Note: the PDK is modified. The flow below ran on IHP SG13G2 with a modified .lib file, in which the cells' delays, pin capacitances and power were randomly rescaled. The results are therefore not those of the original IHP SG13G2. The other PDK files (.lef, .gds, wire RC) are unchanged.

File: src/rtl/mem_arbiter.sv
`timescale 1ns/1ps
// Byte-serialising arbiter for the shared RAM/IO port: ROB stores > LB loads > IF fetches.
// Reads finish n+2 cycles after the grant cycle and writes n+1, plus IO-full stalls; a flush drops IF/LB reads.
module mem_arbiter #(
  parameter int          ADDR_W = 32,
  parameter int          DATA_W = 32,
  parameter logic [1:0]  IO_SEL = 2'b11
) (
  input  logic              clk_in,
  input  logic              rst_in,
  input  logic              rdy_in,
  input  logic              rob_rst_in,
  input  logic              io_full_in,
  input  logic [7:0]        mem_din_in,
  output logic [7:0]        mem_dout_out,
  output logic [ADDR_W-1:0] mem_a_out,
  output logic              mem_wr_out,
  input  logic              if_en_in,
  input  logic [ADDR_W-1:0] if_addr_in,
  output logic [DATA_W-1:0] if_data_out,
  output logic              if_done_out,
  input  logic              lb_en_in,
  input  logic [ADDR_W-1:0] lb_addr_in,
  input  logic [2:0]        lb_width_in,
  output logic [DATA_W-1:0] lb_data_out,
  output logic              lb_done_out,
  input  logic              rob_en_in,
  input  logic [ADDR_W-1:0] rob_addr_in,
  input  logic [2:0]        rob_width_in,
  input  logic [DATA_W-1:0] rob_data_in,
  output logic              rob_done_out
);

  typedef enum logic [1:0] {S_IDLE, S_READ, S_WRITE, S_DONE} state_t;
  typedef enum logic [1:0] {OWN_IF, OWN_LB, OWN_ROB} owner_t;

  state_t              r_state;
  owner_t              r_owner;
  logic [2:0]          r_len;
  logic [2:0]          r_k;
  logic [DATA_W-1:0]   r_wdat;
  logic [DATA_W-1:0]   r_buf;
  logic                r_io;
  logic [ADDR_W-1:0]   r_mem_a;
  logic [7:0]          r_mem_dout;
  logic                r_wr;
  logic [DATA_W-1:0]   r_if_data;
  logic [DATA_W-1:0]   r_lb_data;
  logic                r_if_done;
  logic                r_lb_done;
  logic                r_rob_done;

  logic                w_gnt_rob;
  logic                w_gnt_lb;
  logic                w_gnt_if;
  logic                w_stall;
  logic [2:0]          w_k_m1;
  logic [1:0]          w_cap_idx;
  logic [1:0]          w_nxt_idx;
  logic [DATA_W-1:0]   w_rdata;

  function automatic logic [2:0] f_len(input logic [2:0] w);
    case (w)
      3'b001:  return 3'd1;
      3'b010:  return 3'd2;
      default: return 3'd4;
    endcase
  endfunction

  // A flush in IDLE only blocks the speculative requesters; committed stores still go.
  assign w_gnt_rob = rob_en_in;
  assign w_gnt_lb  = !rob_en_in && lb_en_in && !rob_rst_in;
  assign w_gnt_if  = !rob_en_in && !lb_en_in && if_en_in && !rob_rst_in;

  assign w_stall   = r_io && io_full_in;
  assign w_k_m1    = r_k - 3'd1;
  assign w_cap_idx = w_k_m1[1:0];
  assign w_nxt_idx = r_k[1:0] + 2'd1;

  // Buffer with the byte arriving this cycle merged in at its little-endian lane.
  always_comb begin
    w_rdata = r_buf;
    w_rdata[{w_cap_idx, 3'b000} +: 8] = mem_din_in;
  end

  always_ff @(posedge clk_in or posedge rst_in) begin
    if (rst_in) begin
      r_state    <= S_IDLE;
      r_owner    <= OWN_IF;
      r_len      <= '0;
      r_k        <= '0;
      r_wdat     <= '0;
      r_buf      <= '0;
      r_io       <= 1'b0;
      r_mem_a    <= '0;
      r_mem_dout <= '0;
      r_wr       <= 1'b0;
      r_if_data  <= '0;
      r_lb_data  <= '0;
      r_if_done  <= 1'b0;
      r_lb_done  <= 1'b0;
      r_rob_done <= 1'b0;
    end else if (rdy_in) begin
      r_if_done  <= 1'b0;
      r_lb_done  <= 1'b0;
      r_rob_done <= 1'b0;
      case (r_state)
        S_IDLE: begin
          r_k <= '0;
          if (w_gnt_rob) begin
            r_owner    <= OWN_ROB;
            r_len      <= f_len(rob_width_in);
            r_wdat     <= rob_data_in;
            r_io       <= (rob_addr_in[17:16] == IO_SEL);
            r_mem_a    <= rob_addr_in;
            r_mem_dout <= rob_data_in[7:0];
            r_wr       <= 1'b1;
            r_state    <= S_WRITE;
          end else if (w_gnt_lb) begin
            r_owner <= OWN_LB;
            r_len   <= f_len(lb_width_in);
            r_buf   <= '0;
            r_io    <= 1'b0;
            r_mem_a <= lb_addr_in;
            r_state <= S_READ;
          end else if (w_gnt_if) begin
            r_owner <= OWN_IF;
            r_len   <= 3'd4;
            r_buf   <= '0;
            r_io    <= 1'b0;
            r_mem_a <= if_addr_in;
            r_state <= S_READ;
          end
        end
        S_READ: begin
          if (rob_rst_in) begin
            r_state <= S_IDLE;
          end else begin
            if (r_k != 3'd0)
              r_buf <= w_rdata;
            if ((r_k + 3'd1) < r_len)
              r_mem_a <= r_mem_a + 1'b1;
            r_k <= r_k + 3'd1;
            // r_k == len means the last byte is on mem_din_in right now.
            if (r_k == r_len) begin
              r_state <= S_DONE;
              if (r_owner == OWN_IF) begin
                r_if_data <= w_rdata;
                r_if_done <= 1'b1;
              end else begin
                r_lb_data <= w_rdata;
                r_lb_done <= 1'b1;
              end
            end
          end
        end
        S_WRITE: begin
          if (!w_stall) begin
            if (r_k == r_len - 3'd1) begin
              r_wr       <= 1'b0;
              r_rob_done <= 1'b1;
              r_state    <= S_DONE;
            end else begin
              r_k        <= r_k + 3'd1;
              r_mem_a    <= r_mem_a + 1'b1;
              r_mem_dout <= r_wdat[{w_nxt_idx, 3'b000} +: 8];
            end
          end
        end
        S_DONE:  r_state <= S_IDLE;
        default: r_state <= S_IDLE;
      endcase
    end
  end

  assign mem_a_out    = r_mem_a;
  assign mem_dout_out = r_mem_dout;
  assign mem_wr_out   = r_wr && rdy_in && !w_stall;
  assign if_data_out  = r_if_data;
  assign if_done_out  = r_if_done;
  assign lb_data_out  = r_lb_data;
  assign lb_done_out  = r_lb_done;
  assign rob_done_out = r_rob_done;

endmodule

File: config.mk
export PLATFORM = ihp-sg13g2
export DESIGN_NAME = mem_arbiter
export DESIGN_NICKNAME = d
export VERILOG_FILES = /design/src/rtl/mem_arbiter.sv
export SDC_FILE = /design/constraint.sdc
export NUM_CORES = 1
export LEC_CHECK = 0
export BUFFER_PORTS_ARGS = -buffer_cell sg13g2_buf_2
export CORE_AREA = 18 18 199 202
export DETAILED_ROUTE_END_ITERATION = 6
export DIE_AREA = 0 0 217 220
export LIB_FILES = /design/modified/sg13g2_stdcell_typ_1p20V_25C.lib
export PLACE_DENSITY = 0.92
export SYNTH_ARGS = -nofsm -noshare
export SYNTH_HDL_FRONTEND = slang
export SYNTH_SLANG_ARGS = --single-unit
File: constraint.sdc
create_clock -name clk_in -period 3.5 [get_ports clk_in]
set_input_delay 0.525 -clock clk_in [delete_from_list [all_inputs] [get_ports clk_in]]
set_output_delay 0.525 -clock clk_in [all_outputs]
set_load 0.03 [all_outputs]
File: ihp-sg13g2_excerpts/config.mk
# Excerpt of ihp-sg13g2/config.mk
# A value set with ?= is a default, which the design's own settings replace.
export DONT_USE_CELLS += \
sg13g2_lgcp_1 \
sg13g2_sighold \
sg13g2_slgcp_1 \
sg13g2_dfrbp_2
export CORE_MARGIN ?= 17.5
export PLACE_DENSITY ?= 0.65
export MIN_ROUTING_LAYER    ?= Metal2
export MAX_ROUTING_LAYER    ?= Metal5
File: ihp-sg13g2_excerpts/tech.lef
# Excerpt of ihp-sg13g2/lef/sg13g2_tech.lef
LAYER Metal2
  TYPE ROUTING ;
  DIRECTION VERTICAL ;
  PITCH 0.48 ;
  WIDTH 0.20 ;
END Metal2
LAYER Metal3
  TYPE ROUTING ;
  DIRECTION HORIZONTAL ;
  PITCH 0.42 ;
  WIDTH 0.20 ;
END Metal3
LAYER Metal4
  TYPE ROUTING ;
  DIRECTION VERTICAL ;
  PITCH 0.48 ;
  WIDTH 0.20 ;
END Metal4
LAYER Metal5
  TYPE ROUTING ;
  DIRECTION HORIZONTAL ;
  PITCH 0.42 ;
  WIDTH 0.20 ;
END Metal5
# Excerpt of ihp-sg13g2/lef/sg13g2_stdcell.lef
SITE CoreSite
  CLASS CORE ;
  SIZE 0.48 BY 3.78 ;
END CoreSite
File: ihp-sg13g2_excerpts/setRC.tcl
# Excerpt of ihp-sg13g2/setRC.tcl
# Resistance in kohm and capacitance in pF, per um of wire. Final timing uses extracted values instead.
set_layer_rc -layer Metal2 -resistance 2.53519E-03 -capacitance 1.69121E-04
set_layer_rc -layer Metal3 -resistance 1.54329E-03 -capacitance 1.82832E-04
set_layer_rc -layer Metal4 -resistance 6.31424E-04 -capacitance 1.66454E-04
set_layer_rc -layer Metal5 -resistance 6.84051E-04 -capacitance 8.57431E-05
set_wire_rc -signal -resistance 2.07259E-03 -capacitance 1.73072E-04
set_wire_rc -clock -resistance 2.48603E-03 -capacitance 1.44812E-04
File: ihp-sg13g2_excerpts/modified/cells.lib
/* modified .lib (not the original values) */
/* An excerpt, not the whole library; the values are the modified ones that the flow read. It holds,
   for a selection of cell families, the type with the most instances after synthesis of run 1. Some
   cells of the worst setup path after layout of run 1 are included. Some of that path's arcs have
   their delay table, with only the index points near the path's slews and loads. Where several
   tables fit an arc's edges, the slowest sets its delay; tables that set no delay on this path are
   left out. The other tables are samples, cut to their first index points. Other cells, attributes
   and tables are omitted. */
/* /design/modified/sg13g2_stdcell_typ_1p20V_25C.lib (modified) */
library (sg13g2_stdcell_typ_1p20V_25C) {
  delay_model : table_lookup;
  capacitive_load_unit (1,pf);
  leakage_power_unit : "1pW";
  time_unit : "1ns";
  voltage_unit : "1V";
  nom_voltage : 1.2;
  power_lut_template (POWER_7x7ds1) {
    variable_1 : input_transition_time;
    variable_2 : total_output_net_capacitance;
  }
  lu_table_template (TIMING_DELAY_7x7ds1) {
    variable_1 : input_net_transition;
    variable_2 : total_output_net_capacitance;
  }
  power_lut_template (passive_POWER_7x1ds1) {
    variable_1 : input_transition_time;
  }
  cell (sg13g2_a21oi_1) {
    area : 9.072;
    cell_leakage_power : 151.11;
    pin (Y) {
      direction : "output";
      function : "!((A1*A2)+B1)";
      timing () {
        related_pin : "A2";
        timing_sense : negative_unate;
        timing_type : combinational;
        cell_rise (TIMING_DELAY_7x7ds1) {
          index_1 ("0.0186, 0.0966");
          index_2 ("0.001, 0.0234");
          values ( \
            "0.0379124, 0.128651", \
            "0.0573559, 0.15155" \
          );
        }
      }
    }
    pin (A1) {
      direction : "input";
      capacitance : 0.00277281;
      rise_capacitance : 0.00274705;
      fall_capacitance : 0.00279857;
    }
    pin (A2) {
      direction : "input";
      capacitance : 0.00280553;
      rise_capacitance : 0.00284815;
      fall_capacitance : 0.00276291;
    }
    pin (B1) {
      direction : "input";
      capacitance : 0.00264803;
      rise_capacitance : 0.0027129;
      fall_capacitance : 0.00258317;
    }
  }
  cell (sg13g2_a221oi_1) {
    area : 14.5152;
    pin (Y) {
      direction : "output";
      function : "!((A1*A2)+(B1*B2)+C1)";
      timing () {
        related_pin : "B2";
        timing_sense : negative_unate;
        timing_type : combinational;
        when : "(A1 * !A2 * B1 * !C1)";
        cell_fall (TIMING_DELAY_7x7ds1) {
          index_1 ("0.0186, 0.0966, 0.174");
          index_2 ("0.001, 0.0234");
          values ( \
            "0.0344218, 0.0997443", \
            "0.0552047, 0.125663", \
            "0.0692933, 0.148161" \
          );
        }
      }
    }
    pin (A1) {
      direction : "input";
      capacitance : 0.00272923;
      rise_capacitance : 0.00270595;
      fall_capacitance : 0.0027525;
    }
    pin (A2) {
      direction : "input";
      capacitance : 0.00276227;
      rise_capacitance : 0.0028067;
      fall_capacitance : 0.00271785;
    }
    pin (B1) {
      direction : "input";
      capacitance : 0.00269057;
      rise_capacitance : 0.00268291;
      fall_capacitance : 0.00269822;
    }
    pin (B2) {
      direction : "input";
      capacitance : 0.00277894;
      rise_capacitance : 0.00283843;
      fall_capacitance : 0.00271946;
    }
    pin (C1) {
      direction : "input";
      capacitance : 0.00262743;
      rise_capacitance : 0.0026987;
      fall_capacitance : 0.00255616;
    }
  }
  cell (sg13g2_and4_1) {
    area : 14.5152;
    cell_leakage_power : 246.093;
    pin (X) {
      direction : "output";
      function : "(A*B*C*D)";
      timing () {
        related_pin : "A";
        timing_sense : positive_unate;
        timing_type : combinational;
        cell_rise (TIMING_DELAY_7x7ds1) {
          index_1 ("0.0186, 0.0966, 0.174");
          index_2 ("0.001, 0.0234, 0.039");
          values ( \
            "0.0830616, 0.143555, 0.176819", \
            "0.105018, 0.166011, 0.199217", \
            "0.12295, 0.184613, 0.21804" \
          );
        }
      }
    }
    pin (A) {
      direction : "input";
      capacitance : 0.00324658;
      rise_capacitance : 0.00322827;
      fall_capacitance : 0.0032649;
    }
    pin (B) {
      direction : "input";
      capacitance : 0.00341923;
      rise_capacitance : 0.00346646;
      fall_capacitance : 0.00337199;
    }
    pin (C) {
      direction : "input";
      capacitance : 0.00341293;
      rise_capacitance : 0.00347291;
      fall_capacitance : 0.00335295;
    }
    pin (D) {
      direction : "input";
      capacitance : 0.00342384;
      rise_capacitance : 0.00349675;
      fall_capacitance : 0.00335091;
    }
  }
  cell (sg13g2_buf_1) {
    area : 7.2576;
    cell_leakage_power : 90.4599;
    pin (X) {
      direction : "output";
      function : "A";
      timing () {
        related_pin : "A";
        timing_sense : positive_unate;
        timing_type : combinational;
        cell_rise (TIMING_DELAY_7x7ds1) {
          index_1 ("0.174, 0.3294, 0.6408");
          index_2 ("0.0234, 0.039");
          values ( \
            "0.122961, 0.154327", \
            "0.145947, 0.177254", \
            "0.179286, 0.210324" \
          );
        }
      }
    }
    pin (A) {
      direction : "input";
      capacitance : 0.00301031;
      rise_capacitance : 0.00304933;
      fall_capacitance : 0.00297129;
    }
  }
  cell (sg13g2_buf_2) {
    area : 9.072;
    pin (X) {
      direction : "output";
      function : "A";
      timing () {
        related_pin : "A";
        timing_sense : positive_unate;
        timing_type : combinational;
        cell_rise (TIMING_DELAY_7x7ds1) {
          index_1 ("0.0186, 0.0966");
          index_2 ("0.001, 0.0468");
          values ( \
            "0.0403692, 0.0908654", \
            "0.067326, 0.118601" \
          );
        }
      }
    }
    pin (A) {
      direction : "input";
      capacitance : 0.00348362;
      rise_capacitance : 0.00354179;
      fall_capacitance : 0.00342544;
    }
  }
  cell (sg13g2_dfrbpq_1) {
    area : 48.9888;
    cell_leakage_power : 622.83;
    pin (Q) {
      direction : "output";
      function : "IQ";
      timing () {
        related_pin : "CLK";
        timing_sense : non_unate;
        timing_type : rising_edge;
        cell_rise (TIMING_DELAY_7x7ds1) {
          index_1 ("0.0186, 0.0966");
          index_2 ("0.001, 0.0234");
          values ( \
            "0.0922241, 0.130718", \
            "0.114391, 0.153224" \
          );
        }
      }
    }
    pin (CLK) {
      direction : "input";
      capacitance : 0.00288047;
      rise_capacitance : 0.00308812;
      fall_capacitance : 0.0026382;
      internal_power () {
        rise_power (passive_POWER_7x1ds1) {
          index_1 ("0.0186, 0.0966");
          values ( \
            "0.0145818, 0.0140719" \
          );
        }
      }
    }
    pin (D) {
      direction : "input";
      capacitance : 0.0014764;
      rise_capacitance : 0.00146591;
      fall_capacitance : 0.00148691;
    }
    pin (RESET_B) {
      direction : "input";
      capacitance : 0.00529013;
      rise_capacitance : 0.00530045;
      fall_capacitance : 0.00528152;
    }
    ff (IQ,IQN) {
      clear : "RESET_B'";
      clocked_on : "CLK";
      next_state : "D";
    }
  }
  cell (sg13g2_inv_1) {
    area : 5.4432;
    cell_leakage_power : 58.593;
    pin (Y) {
      direction : "output";
      function : "!(A)";
      timing () {
        related_pin : "A";
        timing_sense : negative_unate;
        timing_type : combinational;
        cell_rise (TIMING_DELAY_7x7ds1) {
          index_1 ("0.0186, 0.0966, 0.174");
          index_2 ("0.001, 0.0234, 0.039");
          values ( \
            "0.0170687, 0.0704644, 0.106354", \
            "0.0330617, 0.105725, 0.143044", \
            "0.0410512, 0.133655, 0.175327" \
          );
        }
      }
    }
    pin (A) {
      direction : "input";
      capacitance : 0.0028101;
      rise_capacitance : 0.00286082;
      fall_capacitance : 0.0027594;
    }
  }
  cell (sg13g2_mux2_1) {
    area : 18.144;
    cell_leakage_power : 206.925;
    pin (X) {
      direction : "output";
      function : "(!S*A0)+(S*A1)";
      timing () {
        related_pin : "A0";
        timing_sense : positive_unate;
        timing_type : combinational;
        cell_rise (TIMING_DELAY_7x7ds1) {
          index_1 ("0.0186, 0.0966");
          index_2 ("0.001, 0.0234");
          values ( \
            "0.055989, 0.106037", \
            "0.081157, 0.13144" \
          );
        }
      }
      internal_power () {
        related_pin : "S";
        rise_power (POWER_7x7ds1) {
          index_1 ("0.0186, 0.0966");
          index_2 ("0.001, 0.0234");
          values ( \
            "0.0157028, 0.0163613", \
            "0.0155448, 0.0161698" \
          );
        }
      }
    }
    pin (A0) {
      direction : "input";
      capacitance : 0.00325324;
      rise_capacitance : 0.00330292;
      fall_capacitance : 0.00320355;
    }
    pin (A1) {
      direction : "input";
      capacitance : 0.00337499;
      rise_capacitance : 0.00342447;
      fall_capacitance : 0.00332551;
    }
    pin (S) {
      direction : "input";
      capacitance : 0.00590886;
      rise_capacitance : 0.00596301;
      fall_capacitance : 0.00585472;
    }
  }
  cell (sg13g2_nand2_1) {
    area : 7.2576;
    cell_leakage_power : 60.9342;
    pin (Y) {
      direction : "output";
      function : "!(A*B)";
      timing () {
        related_pin : "A";
        timing_sense : negative_unate;
        timing_type : combinational;
        cell_rise (TIMING_DELAY_7x7ds1) {
          index_1 ("0.0186, 0.0966");
          index_2 ("0.001, 0.0234");
          values ( \
            "0.0136308, 0.0521162", \
            "0.0262234, 0.0777078" \
          );
        }
      }
    }
    pin (A) {
      direction : "input";
      capacitance : 0.00386715;
      rise_capacitance : 0.00392304;
      fall_capacitance : 0.00381125;
    }
    pin (B) {
      direction : "input";
      capacitance : 0.00399068;
      rise_capacitance : 0.00414868;
      fall_capacitance : 0.00383267;
    }
  }
  cell (sg13g2_nor2_1) {
    area : 7.2576;
    cell_leakage_power : 83.7527;
    pin (Y) {
      direction : "output";
      function : "!(A+B)";
    }
    pin (A) {
      direction : "input";
      capacitance : 0.00410492;
      rise_capacitance : 0.00406644;
      fall_capacitance : 0.00414339;
    }
    pin (B) {
      direction : "input";
      capacitance : 0.00394073;
      rise_capacitance : 0.00404024;
      fall_capacitance : 0.00384121;
    }
  }
  cell (sg13g2_nor2b_1) {
    area : 9.072;
    pin (Y) {
      direction : "output";
      function : "!(A+!B_N)";
      timing () {
        related_pin : "B_N";
        timing_sense : positive_unate;
        timing_type : combinational;
        cell_rise (TIMING_DELAY_7x7ds1) {
          index_1 ("0.0186, 0.0966, 0.174, 0.3294, 0.6408");
          index_2 ("0.0234, 0.039, 0.0648, 0.108");
          values ( \
            "0.162559, 0.234395, 0.35309, 0.551948", \
            "0.189588, 0.261645, 0.380459, 0.579295", \
            "0.206981, 0.279011, 0.397912, 0.596874", \
            "0.232154, 0.304353, 0.423279, 0.622069", \
            "0.268265, 0.34017, 0.459278, 0.658228" \
          );
        }
      }
    }
    pin (A) {
      direction : "input";
      capacitance : 0.0039467;
      rise_capacitance : 0.00404646;
      fall_capacitance : 0.00384693;
    }
    pin (B_N) {
      direction : "input";
      capacitance : 0.00305901;
      rise_capacitance : 0.00309978;
      fall_capacitance : 0.00301825;
    }
  }
  cell (sg13g2_o21ai_1) {
    area : 9.072;
    cell_leakage_power : 172.23;
    pin (Y) {
      direction : "output";
      function : "!((A1+A2)*B1)";
      timing () {
        related_pin : "B1";
        timing_sense : negative_unate;
        timing_type : combinational;
        when : "(!A1 * A2)";
        cell_rise (TIMING_DELAY_7x7ds1) {
          index_1 ("0.0186, 0.0966");
          index_2 ("0.001, 0.0234");
          values ( \
            "0.0259492, 0.102824", \
            "0.0494921, 0.145783" \
          );
        }
      }
      internal_power () {
        related_pin : "B1";
        rise_power (POWER_7x7ds1) {
          index_1 ("0.0186, 0.0966, 0.174");
          index_2 ("0.001, 0.0234");
          values ( \
            "0.00222672, 0.00290197", \
            "0.00202507, 0.00259164", \
            "0.00222003, 0.00240144" \
          );
        }
      }
    }
    pin (A1) {
      direction : "input";
      capacitance : 0.0030344;
      rise_capacitance : 0.00311776;
      fall_capacitance : 0.00295103;
    }
    pin (A2) {
      direction : "input";
      capacitance : 0.00300654;
      rise_capacitance : 0.00317479;
      fall_capacitance : 0.00283829;
    }
    pin (B1) {
      direction : "input";
      capacitance : 0.00288867;
      rise_capacitance : 0.00296966;
      fall_capacitance : 0.00280768;
    }
  }
  cell (sg13g2_or2_1) {
    area : 9.072;
    cell_leakage_power : 119.491;
    pin (X) {
      direction : "output";
      function : "(A+B)";
      timing () {
        related_pin : "A";
        timing_sense : positive_unate;
        timing_type : combinational;
        cell_rise (TIMING_DELAY_7x7ds1) {
          index_1 ("0.0186, 0.0966");
          index_2 ("0.001, 0.0234, 0.039");
          values ( \
            "0.035511, 0.0770748, 0.104438", \
            "0.0589242, 0.100818, 0.128214" \
          );
        }
      }
    }
    pin (A) {
      direction : "input";
      capacitance : 0.00278969;
      rise_capacitance : 0.00277901;
      fall_capacitance : 0.00280035;
    }
    pin (B) {
      direction : "input";
      capacitance : 0.00259575;
      rise_capacitance : 0.00265432;
      fall_capacitance : 0.00253716;
    }
  }
  cell (sg13g2_xnor2_1) {
    area : 14.5152;
    cell_leakage_power : 241.511;
    pin (Y) {
      direction : "output";
      function : "!(A^B)";
      timing () {
        related_pin : "A";
        timing_sense : non_unate;
        timing_type : combinational;
        cell_rise (TIMING_DELAY_7x7ds1) {
          index_1 ("0.0186, 0.0966, 0.174");
          index_2 ("0.001, 0.0234");
          values ( \
            "0.0527642, 0.180823", \
            "0.0794797, 0.212026", \
            "0.0960758, 0.238976" \
          );
        }
      }
    }
    pin (A) {
      direction : "input";
      capacitance : 0.00562179;
      rise_capacitance : 0.00565498;
      fall_capacitance : 0.0055886;
    }
    pin (B) {
      direction : "input";
      capacitance : 0.00508831;
      rise_capacitance : 0.00510961;
      fall_capacitance : 0.00506701;
    }
  }
}
Results with the modified .lib:
## Word level (Yosys, flattened, before mapping)

Index checks and enable logic that the tools add are counted.

- Register bits: 183
- Input bits: 150
- Output and inout bits: 108
- Word-level logic and storage cells: 134

- Add/sub/neg operators: 6
- $lt $le $gt $ge: 1
- Equality and inequality tests: 21
- Shifts and indexed selects: 3
- Mux-type cells: 57
- Bitwise operators: 2
- Reductions and logical operators: 29

Operators by type and width:

| kind | number |
|---|---|
| $mux W32 | 12 |
| $pmux W32 S3 | 1 |
| $pmux W32 S2 | 1 |
| $add A32 B1 Y32 const B | 1 |
| $bwmux W32 | 1 |
| $shift A8 B7 Y32 const A | 1 |
| $shiftx A32 B6 Y8 | 1 |
| $shiftx A8 B7 Y32 | 1 |
| $reduce_and A5 Y1 | 6 |
| $mux W8 | 3 |
| $mux W2 | 10 |
| $mux W3 | 6 |
| $mux W1 | 17 |
| $ne A2 B2 Y1 const B | 8 |
| $pmux W8 S2 | 1 |
| $pmux W3 S2 | 2 |
| $pmux W3 S3 | 1 |
| $reduce_bool A3 Y1 | 3 |
| $logic_and A1 B1 Y1 | 8 |
| $pmux W2 S4 | 1 |
| $neg A5 Y7 | 1 |
| $reduce_and A7 Y1 | 1 |
| $eq A2 B2 Y1 const B | 3 |
| $eq A3 B1 Y1 const B | 2 |
| other kinds (17) | 27 |

## Longest topological paths before layout

Gate-level depths: netlist of run 1.

- Word-level depth: 8
- Mapped depth: 10
- Depth with buffers taken out: 6

## Least setup slack after synthesis of run 1

OpenSTA, ideal clock, no wires.

- Path type: in2out
- Start point: in rdy_in
- End point: out mem_wr_out
- Data arrival time: 0.737 ns
- Required time: 2.975 ns
- Setup slack: 2.238 ns
- Stages: 2
- Path buffers: 1
- Cells stage by stage: buf_2 > and3_1

- Cells in the longest elaborated chain, start to end: 2

RTL lines:

| element | line | text |
|---|---|---|
| start, declared | 11 | `input logic rdy_in,` |
| $logic_and A1 B1 Y1 (2 in series) | 178 | `assign mem_wr_out = r_wr && rdy_in && !w_stall;` |
| end, declared | 17 | `output logic mem_wr_out,` |

No other way between the ends.

## Worst setup path in the final report of run 1

- Start point: in lb_en_in
- End point: reg r_mem_a[12] (netlist: mem_a_out[12])

- Cells in the longest elaborated chain, start to end: 6
- Elaborated cells between the ends (all ways): 11
- Classes of those cells: eq/ne: 1; mux: 3; reduce/logical: 7

RTL lines:

| element | line | text |
|---|---|---|
| start, declared | 22 | `input logic lb_en_in,` |
| $logic_not A1 Y1 | 73 | `assign w_gnt_if = !rob_en_in && !lb_en_in && if_en_in && !rob_rst_in;` |
| $logic_and A1 B1 Y1 (3 in series) | 73 |  |
| $ne A4 B4 Y1 (no source line) | -- |  |
| $reduce_and A7 Y1 (no source line) | -- |  |
| end signal, assigned | 115 | `r_mem_a <= rob_addr_in;` |
| end signal, assigned | 124 | `r_mem_a <= lb_addr_in;` |
| end signal, assigned | 131 | `r_mem_a <= if_addr_in;` |
| end, declared | 44 | `logic [ADDR_W-1:0] r_mem_a;` |

Several ways; a longest one is shown, not always the timed one.
A chain may end at the register's enable or synchronous reset.

## Use of the excerpt's cells after synthesis of run 1

Instances and area:

| cell type | number | total area (um^2) |
|---|---|---|
| dfrbpq_1 | 183 | 8965.0 |
| mux2_1 | 149 | 2703.5 |
| o21ai_1 | 117 | 1061.4 |
| nand2_1 | 80 | 580.6 |
| a21oi_1 | 56 | 508.0 |
| nor2_1 | 47 | 341.1 |
| buf_1 | 39 | 283.0 |
| inv_1 | 36 | 196.0 |
| buf_2 | 25 | 226.8 |
| nor2b_1 | 24 | 217.7 |
| a221oi_1 | 22 | 319.3 |
| and4_1 | 9 | 130.6 |
| or2_1 | 4 | 36.3 |
| xnor2_1 | 3 | 43.5 |
| types not in the excerpt (20) | 167 | 2116.7 |
| all cells | 961 | 17729.6 |

## Slew, load and delay along the final worst setup path of run 1

With extracted wires. A load is pins plus wire; the timer also models wire resistance, so a delay can differ from the table's value at that load.

- Path type: in2reg
- Arrival at the input port: 0.5250 ns

Arcs:

| cell type | arc | edges | wire delay to the input (ns) | input transition (ns) | fanout | load capacitance (pF) | cell delay (ns) |
|---|---|---|---|---|---|---|---|
| buf_2 | A->X | rise->rise | 0.0003 | 0.0007 | 3 | 0.0163 | 0.0509 |
| nor2b_1 | B_N->Y | rise->rise | 0.0002 | 0.0307 | 7 | 0.0666 | 0.3636 |
| nor2b_1 | B_N->Y | rise->rise | 0.0027 | 0.4422 | 6 | 0.0356 | 0.3012 |
| buf_1 | A->X | rise->rise | 0.0008 | 0.2438 | 8 | 0.0386 | 0.1636 |
| a221oi_1 | B2->Y | rise->fall | 0.0005 | 0.1177 | 1 | 0.0058 | 0.0746 |
| o21ai_1 | B1->Y | fall->rise | 0.0001 | 0.0632 | 1 | 0.0082 | 0.0676 |
| o21ai_1 | B1->Y | rise->fall | 0.0002 | 0.1179 | 1 | 0.0062 | 0.0816 |
| a21oi_1 | A2->Y | fall->rise | 0.0001 | 0.0618 | 1 | 0.0020 | 0.0530 |

- Data arrival time: 1.6860 ns
- Required time: 3.7124 ns
- Setup slack: 2.0264 ns

Results with the modified .lib:
==> metrics.cfg, run 1 <==
[outcome]
status = finished, violations left
violations = fanout limit

[drt]
finalWirelength_um = 43200
vias = 8943
routed_via_density = 6.87
dr.pass1.iters = 5
drc = 0
wl_per_cell_um = 33.2
drtIter0Drc = 728
ant_nets = 0

[timing]
final.min_clock_period_ns = 1.47
tns_ns = 0
period_share = 0.421
max_freq_mhz = 679
finalWorstSetupSlack_ns = 2.03
rsz0062_at_grt = no
worst_pin_slew_ns = 0.559
finalSetupViolCount = 0
maxSlewHeadroom = 0.777
hold_viol = 0
fin_skew_ns = 0.0138
final-max-slew-violation-count = 0
drv_fanout = 1

[grt]
antenna_found_initial = 0
grt_pass1_wl_um = 66100
overflow = 0
busiest_layer = Metal2
use_metal3 = 0.182
grt_max_degree = 17
track_usage = 0.119
metal2_usage = 0.300
grt_pass1_vias = 8992
metal4_usage = 0.00691

[cts]
cts_setup_buffers = 0
clock_path_buffers = 3
cts_tree = built
cts_resized = 0
clock-sinks = 183
clock_latency_ns = 0.29
numCtsBuffers = 49
htreeDepth = 5
ctsRootBufferMaster = buf_8
clkSlewWorstSetupHoldPaths_ns = 0.02
ctsHoldBuffers = 0

[run]
maxCapViolCount = 0

[hold_path]
hold_path.class = reg -> reg

[synth]
syn_nets = 1111
synth_top_area_share = 0.506
ys.flop_type = dfrbpq_1
yosysTopAreaCell = dfrbpq_1
yosysSeqAreaShare = 0.506
ys_seq_elements = 183
synth_cell_type_count = 34
synth_common_cells = dfrbpq_1 (183), mux2_1 (149), o21ai_1 (117), nand2_1 (80), a21oi_1 (56)
yosys_warnings = 1
syn_area_mm2 = 0.0177
synth_area_leaders = dfrbpq_1 (51%), mux2_1 (15%), o21ai_1 (6.0%)
synth_area_per_cell_um2 = 18.4
synthCells = 961
synth.most_common_cell = dfrbpq_1

[die]
io_pins = 258
fp-row-count = 48
coreArea_mm2 = 0.0327
dieHeight_um = 220
dieArea_mm2 = 0.0477
num_tap_cells = 0
initial_utilization = 0.541
die_w_um = 217

[layout]
drive_gt1_frac = 0.241
final_net_count = 1445
area_growth_pct = 22.1
antenna_cells = 0
stdcell_area_mm2 = 0.0216

[setup_path]
worstSetupStartpointType = input pin
end_kind = register
worstPathMaxFanout = 8
path_class = in -> reg
worstPathArrival_ns = 1.69
cp.required_ns = 3.71

[place]
gp_congestion = 0.615
placed_area_mm2 = 0.0201
place.port_buffers = 257
dpl.hpwl_um = 33100
pre_cts_slack_ns = 1.79

[power_and_ir_drop]
peakVddDrop_mv = 6.66
powerDensity_mw_per_mm2 = 604
leakagePower_nw = 1250

[state kept, by name, summed over array words and instances (netlist names)]
signal and cells:
if_data_out 32, if_done_out 1, lb_data_out 32, lb_done_out 1, mem_a_out 32, mem_dout_out 8
r_buf 32, r_io 1, r_k 3, r_len 3, r_owner 2, r_state 2
r_wdat 32, r_wr 1, rob_done_out 1
[layer usage]
| metal | vias up | wire [um] |
|---|---|---|
| Metal2 | 4277 | 21700 |
| Metal3 | 379 | 19200 |
| Metal4 | 5 | 2300 |
| Metal1 | 4282 | - |
| Metal5 | - | 22 |
[critical path: stages]
cell and delay (ns):
buf_2 0.05, nor2b_1 0.36, nor2b_1 0.30, buf_1 0.16, a221oi_1 0.07, o21ai_1 0.07, o21ai_1 0.08, a21oi_1 0.05
[logic make-up after synthesis]
family,count (synthesis),share of synthesized area
xor gates and xnor gates,4,0.00327
AOI/OAI and AO/OA,234,0.133
and+or+nand+nor,273,0.138
muxes,157,0.170
buffers and inverters,110,0.0511
DFF,183,0.506
[placed cells by master (no fill, tap or decap), types with 13 or more instances in the layout]
cell	synthesis	final
a21o_1	19	19
nor2b_1	24	24
inv_1	36	36
buf_16	0	16
nand4_1	16	16
buf_8	6	33
nand2b_1	13	13
buf_1	39	108
nand2_1	80	80
a221oi_1	22	22
a22oi_1	19	19
nor4_1	17	17
nor2_1	47	47
nand3_1	22	22
dfrbpq_1	183	183
a21oi_1	56	56
o21ai_1	117	117
buf_2	25	258
mux2_1	149	149
[cell type report]
| cell class | instances | area, um^2 |
|---|---|---|
| inverter | 36 | 196 |
| multi-input combinational | 668 | 7860 |
| clock buffer | 58 | 1570 |
| fill | 1482 | 11100 |
| timing repair buffer | 357 | 3060 |
| sequential | 183 | 8960 |
[through the flow]
stage	power [mW]	util	hold WS (ns)	cells
floorplan	8.42	-	0.160	961
global placement	9.39	0.613	0.170	1244
detailed placement	9.50	0.613	0.174	1244
CTS	13.0	0.661	0.179	1302
global route	13.5	0.661	0.182	1302
finish	13.1	0.661	0.178	1302
[final timing paths]
kind	start	end	slack [ns]	cells after the start
max in group asynchronous	rst_in	if_data_out[7]$_DFFE_PP0P_	2.15	8
max	lb_en_in	mem_a_out[12]$_DFFE_PP0P_	2.03	8
min reg2reg	r_buf[23]$_DFFE_PP0P_	r_buf[23]$_DFFE_PP0P_	0.18	2
min in group asynchronous	rst_in	r_buf[20]$_DFFE_PP0P_	0.48	2
max reg2reg	r_k[2]$_DFFE_PP0P_	mem_a_out[11]$_DFFE_PP0P_	2.09	9
min	r_buf[23]$_DFFE_PP0P_	r_buf[23]$_DFFE_PP0P_	0.18	2
[power breakdown]
part | switching (mW) | internal (mW) | total [mW]
combinational | 1.88 | 2.12 | 4.00
sequential | 0.463 | 5.12 | 5.58
clock | 0.754 | 2.74 | 3.50
total | 3.10 | 9.97 | 13.1
No activity file was read; power rests on OpenSTA's default activity.
==> run 2, diff against run 1 <==
Clock period 3.5 ns to 1.5 ns, I/O delays scaled along.
Results with the modified .lib:
==> metrics.cfg, run 2 (synthesis results as in run 1) <==
[setup_path]
worstReg2RegStart = r_k[2]$_DFFE_PP0P_
regToRegSetupSlack_ns = 0.24
worstSetupStartpointType = register
cp.required_ns = 1.72
cpPeakStageDelay_ns = 0.24
end_kind = register
worstPathCellList = xnor2_1, and2_1, a221oi_1, a21o_1, buf_1, buf_2, a21oi_1, a21o_1
worstPathMaxFanout = 8
crit_slowest_cell = a221oi_1
timing.rr.end = mem_a_out[13]$_DFFE_PP0P_
critPathLaunch = r_k[2]$_DFFE_PP0P_
crit_end = mem_a_out[13]$_DFFE_PP0P_
path_class = reg -> reg
path_common_cell = a21o_1
ff2ff_path_depth = 8
worstPathArrival_ns = 1.48

[grt]
overflow = 0
grt_pass1_wl_um = 65900
grt_max_degree = 17
grt_pass1_vias = 8847
track_usage = 0.120
antenna_found_initial = 0

[power_and_ir_drop]
power_frac_clock = 0.266
pwr-share-comb = 0.311
peakVddDrop_mv = 32.8
p_total_mw = 30.8
p_sw_frac = 0.240
p_sw_mw = 7.37
seqPwrFrac = 0.423
intPower_mw = 23.4
leakagePower_nw = 1230
powerDensity_mw_per_mm2 = 1410

[timing]
rsz0062_at_grt = no
tns_ns = 0
maxSlewHeadroom = 0.782
worst_pin_slew_ns = 0.545
final-max-slew-violation-count = 0
drv_fanout = 1
fin_skew_ns = 0.00720
final.min_clock_period_ns = 1.26
period_share = 0.841
max_freq_mhz = 793
hold_viol = 0
finalSetupViolCount = 0

[outcome]
status = finished, violations left
violations = fanout limit

[cts]
clock_path_buffers = 3
cts_setup_buffers = 0
numCtsBuffers = 49
ctsHoldBuffers = 0
ctsRootBufferMaster = buf_8
clock-sinks = 183
clkSlewWorstSetupHoldPaths_ns = 0.02
clock_latency_ns = 0.29
htreeDepth = 5
cts_resized = 0
cts_tree = built

[drt]
wl_per_cell_um = 33.4
dr.pass1.iters = 5
routed_via_density = 6.87
drtIter0Drc = 719
ant_nets = 0
vias = 9094
finalWirelength_um = 44200
drc = 0

[layout]
final_net_count = 1467
final_common_cell = buf_2
drive_gt1_frac = 0.245
antenna_cells = 0
area_growth_pct = 23.2
fill_cells = 1468
final_cell_mix = buf_2 (267), dfrbpq_1 (183), mux2_1 (149), buf_1 (120), o21ai_1 (117)

[die]
coreArea_mm2 = 0.0327
io_pins = 258
initial_utilization = 0.541
dieHeight_um = 220
fp-row-count = 48
die_w_um = 217
dieArea_mm2 = 0.0477
num_tap_cells = 0

[place]
place.port_buffers = 257
gp_congestion = 0.624
dpl.hpwl_um = 34000

[run]
maxCapViolCount = 0

[hold_path]
hold_path.class = in -> reg

## run 2: worst min path at each step
stage	from	end	slack [ns]	cells after the start
after floorplan	r_wr$_DFFE_PP0P_	r_wr$_DFFE_PP0P_	0.16	2
after global placement	r_wr$_DFFE_PP0P_	r_wr$_DFFE_PP0P_	0.17	2
after detailed placement	r_buf[23]$_DFFE_PP0P_	r_buf[23]$_DFFE_PP0P_	0.17	2
after CTS	rob_data_in[8]	r_wdat[8]$_DFFE_PP0P_	0.03	2
after global routing	rob_data_in[28]	r_wdat[28]$_DFFE_PP0P_	0.03	2
final	rob_data_in[24]	r_wdat[24]$_DFFE_PP0P_	0.06	2
## run 2: layout make-up
type | count | area, um^2 | share of cell area
Clock buffer | 58 | 1570 | 0.0718
Inverter | 36 | 201 | 0.00922
Sequential cell | 183 | 8960 | 0.410
Multi-Input combinational cell | 668 | 7860 | 0.360
Timing Repair Buffer | 379 | 3250 | 0.149
## run 2: power groups by stage
stage / registers, mW / logic (mW) / clock network (mW)
after detailed placement: 13.0 / 9.34 / 0
after global routing: 13.2 / 10.1 / 8.44
final: 13.0 / 9.55 / 8.18
after floorplan: 13.5 / 6.07 / 0
after CTS: 13.0 / 9.43 / 8.21
after global placement: 13.0 / 9.13 / 0
## run 2: routing by layer
| metal | wire, um | global-route usage | share of wire | vias up |
|---|---|---|---|---|
| Metal1 | - | - | - | 4320 |
| Metal2 | 21600 | 0.311 | 0.49 | 4294 |
| Metal3 | 19300 | 0.180 | 0.44 | 472 |
| Metal4 | 3190 | 0.00784 | 0.072 | 8 |
| Metal5 | 64 | 0 | 0.0014 | - |
## run 2: worst max-delay path: cells and delay by family (launching register included)
family          cells  cell delay (ns)
buf+inv             2             0.22
xor+xnor            1             0.16
flops               1             0.16
simple gates        1             0.08
compound gates      4             0.58
## run 2: metrics by stage
step                 util  cells  hold WS, ns  setup WS, ns  area (um^2)
floorplan               -    961        0.160         0.514        17700
global placement    0.619   1266        0.171         0.345        20300
detailed placement  0.619   1266        0.174         0.282        20300
CTS                 0.667   1324       0.0311         0.284        21800
global route        0.667   1324       0.0273         0.152        21800
finish              0.667   1324       0.0632         0.238        21800
==> run 3, diff against run 2 <==
Settings changed: CORE_AREA 18 18 199 202 to 18 18 210 213, DIE_AREA 0 0 217 220 to 0 0 228 231, PLACE_DENSITY 0.92 to 0.87.
Clock period 1.5 ns to 1.14 ns, I/O delays scaled along.
Results with the modified .lib:
==> metrics.cfg, run 3 (synthesis results as in run 1) <==
[drt]
finalWirelength_um = 44400
ant_nets = 0
vias = 8937
routed_via_density = 6.53
drtIter0Drc = 700
dr_wl_metal4_um = 2200
drc = 0
wl_per_cell_um = 32.5
metal2_length_um = 22700
metal3_length_um = 19500
dr.pass1.iters = 5

[grt]
grt_pass1_wl_um = 66600
grt_pass1_vias = 9079
track_usage = 0.109
overflow = 0
grt_max_degree = 17
antenna_found_initial = 0

[layout]
final_cell_mix = buf_2 (276), dfrbpq_1 (182), mux2_1 (149), buf_1 (121), o21ai_1 (117)
fin_util = 0.610
multiInputGateArea_mm2 = 0.00788
fill_cells = 1800
final_net_count = 1511
antenna_cells = 0
fin_cells = 1368
area_growth_pct = 27.1
drive_gt1_frac = 0.253
regArea_mm2 = 0.00897
final_common_cell = buf_2

[power_and_ir_drop]
powerDensity_mw_per_mm2 = 1810
p_total_mw = 40.8
peakVddDrop_mv = 36.2
leakagePower_nw = 1590

[place]
dp.cells = 1281
place.port_buffers = 257
gp_congestion = 0.607
dpl.hpwl_um = 33600
pre_cts_slack_ns = 0.0371

[timing]
worst_pin_slew_ns = 0.325
max_freq_mhz = 944
final.min_clock_period_ns = 1.06
maxSlewHeadroom = 0.871
hold_viol = 0
hold-worst-slack_ns = 0.0245
finalWorstSetupSlack_ns = 0.0804
period_share = 0.929
fin_skew_ns = 0.00664
final-max-slew-violation-count = 0
finalSetupViolCount = 0
drv_fanout = 1

[setup_path]
path_class = reg -> reg
end_kind = register
worstPathMaxFanout = 8
worstSetupStartpointType = register
crit_buf_inv = 2
worstPathCellList = xnor2_1, and2_1, a221oi_1, buf_1, nand3_1, a21oi_1, buf_4, mux2_1
worstPathArrival_ns = 1.27
cp.required_ns = 1.36
crit_slowest_cell = a221oi_1
cpPeakStageDelay_ns = 0.19
critPathTopFamily = compound AO/OA/AOI/OAI gates

[cts]
cts_tree = built
clkSlewWorstSetupHoldPaths_ns = 0.02
clock_latency_ns = 0.29
clock_path_buffers = 3
htreeDepth = 5
ctsRootBufferMaster = buf_8
clock-sinks = 183
numCtsBuffers = 49

[die]
coreArea_mm2 = 0.0369
initial_utilization = 0.480
io_pins = 258
die_w_um = 228
num_tap_cells = 0
dieArea_mm2 = 0.0527
fp-row-count = 51
dieHeight_um = 231

[outcome]
violations = fanout limit
status = finished, violations left

[hold_path]
hold_path.class = in -> reg

[run]
maxCapViolCount = 0

-- run 3: final cells by class --
type	instances	share of cell area
sequential	183	0.398
clock buffer	58	0.0697
timing repair buffer	423	0.174
multi-input combinational	668	0.350
inverter	36	0.00894
-- run 3: worst paths after layout --
path                                  startpoint                     endpoint  slack (ns)  depth (start not counted)
max                         r_len[2]$_DFFE_PP0P_  mem_dout_out[4]$_DFFE_PP0P_        0.08                          8
min                              rob_data_in[21]       r_wdat[21]$_DFFE_PP0P_        0.02                          2
max reg2reg                 r_len[2]$_DFFE_PP0P_  mem_dout_out[4]$_DFFE_PP0P_        0.08                          8
min reg2reg                r_buf[25]$_DFFE_PP0P_        r_buf[25]$_DFFE_PP0P_        0.18                          2
max in group asynchronous                 rst_in        r_buf[25]$_DFFE_PP0P_        0.71                          4
min in group asynchronous                 rst_in        r_wdat[6]$_DFFE_PP0P_        0.15                          3
-- run 3: layer usage --
layer	share of wire	global-route usage
Metal5	0.00068	0
Metal2	0.51	0.270
Metal3	0.44	0.171
Metal4	0.050	0.00448
-- run 3: where the power goes --
| group | switching [mW] | internal [mW] | total, mW |
|---|---|---|---|
| clock network | 2.31 | 8.42 | 10.7 |
| logic | 5.90 | 7.06 | 13.0 |
| registers | 1.45 | 15.7 | 17.2 |
| total | 9.66 | 31.2 | 40.8 |
-- run 3: stage by stage --
step | setup TNS, ns | area [um^2]
after floorplan | 0 | 17700
after global placement | 0 | 20500
after detailed placement | 0 | 20500
after CTS | 0 | 22400
after global routing | -0.00300 | 22500
final | 0 | 22500
-- run 3: what timing repair did --
action | CTS | global route
hold buffers | 24 | 3
endpoints found under the setup margin | 0 | 28
setup buffers | 0 | 2
endpoints found under the hold margin | 24 | 3
resized for setup | 0 | 8
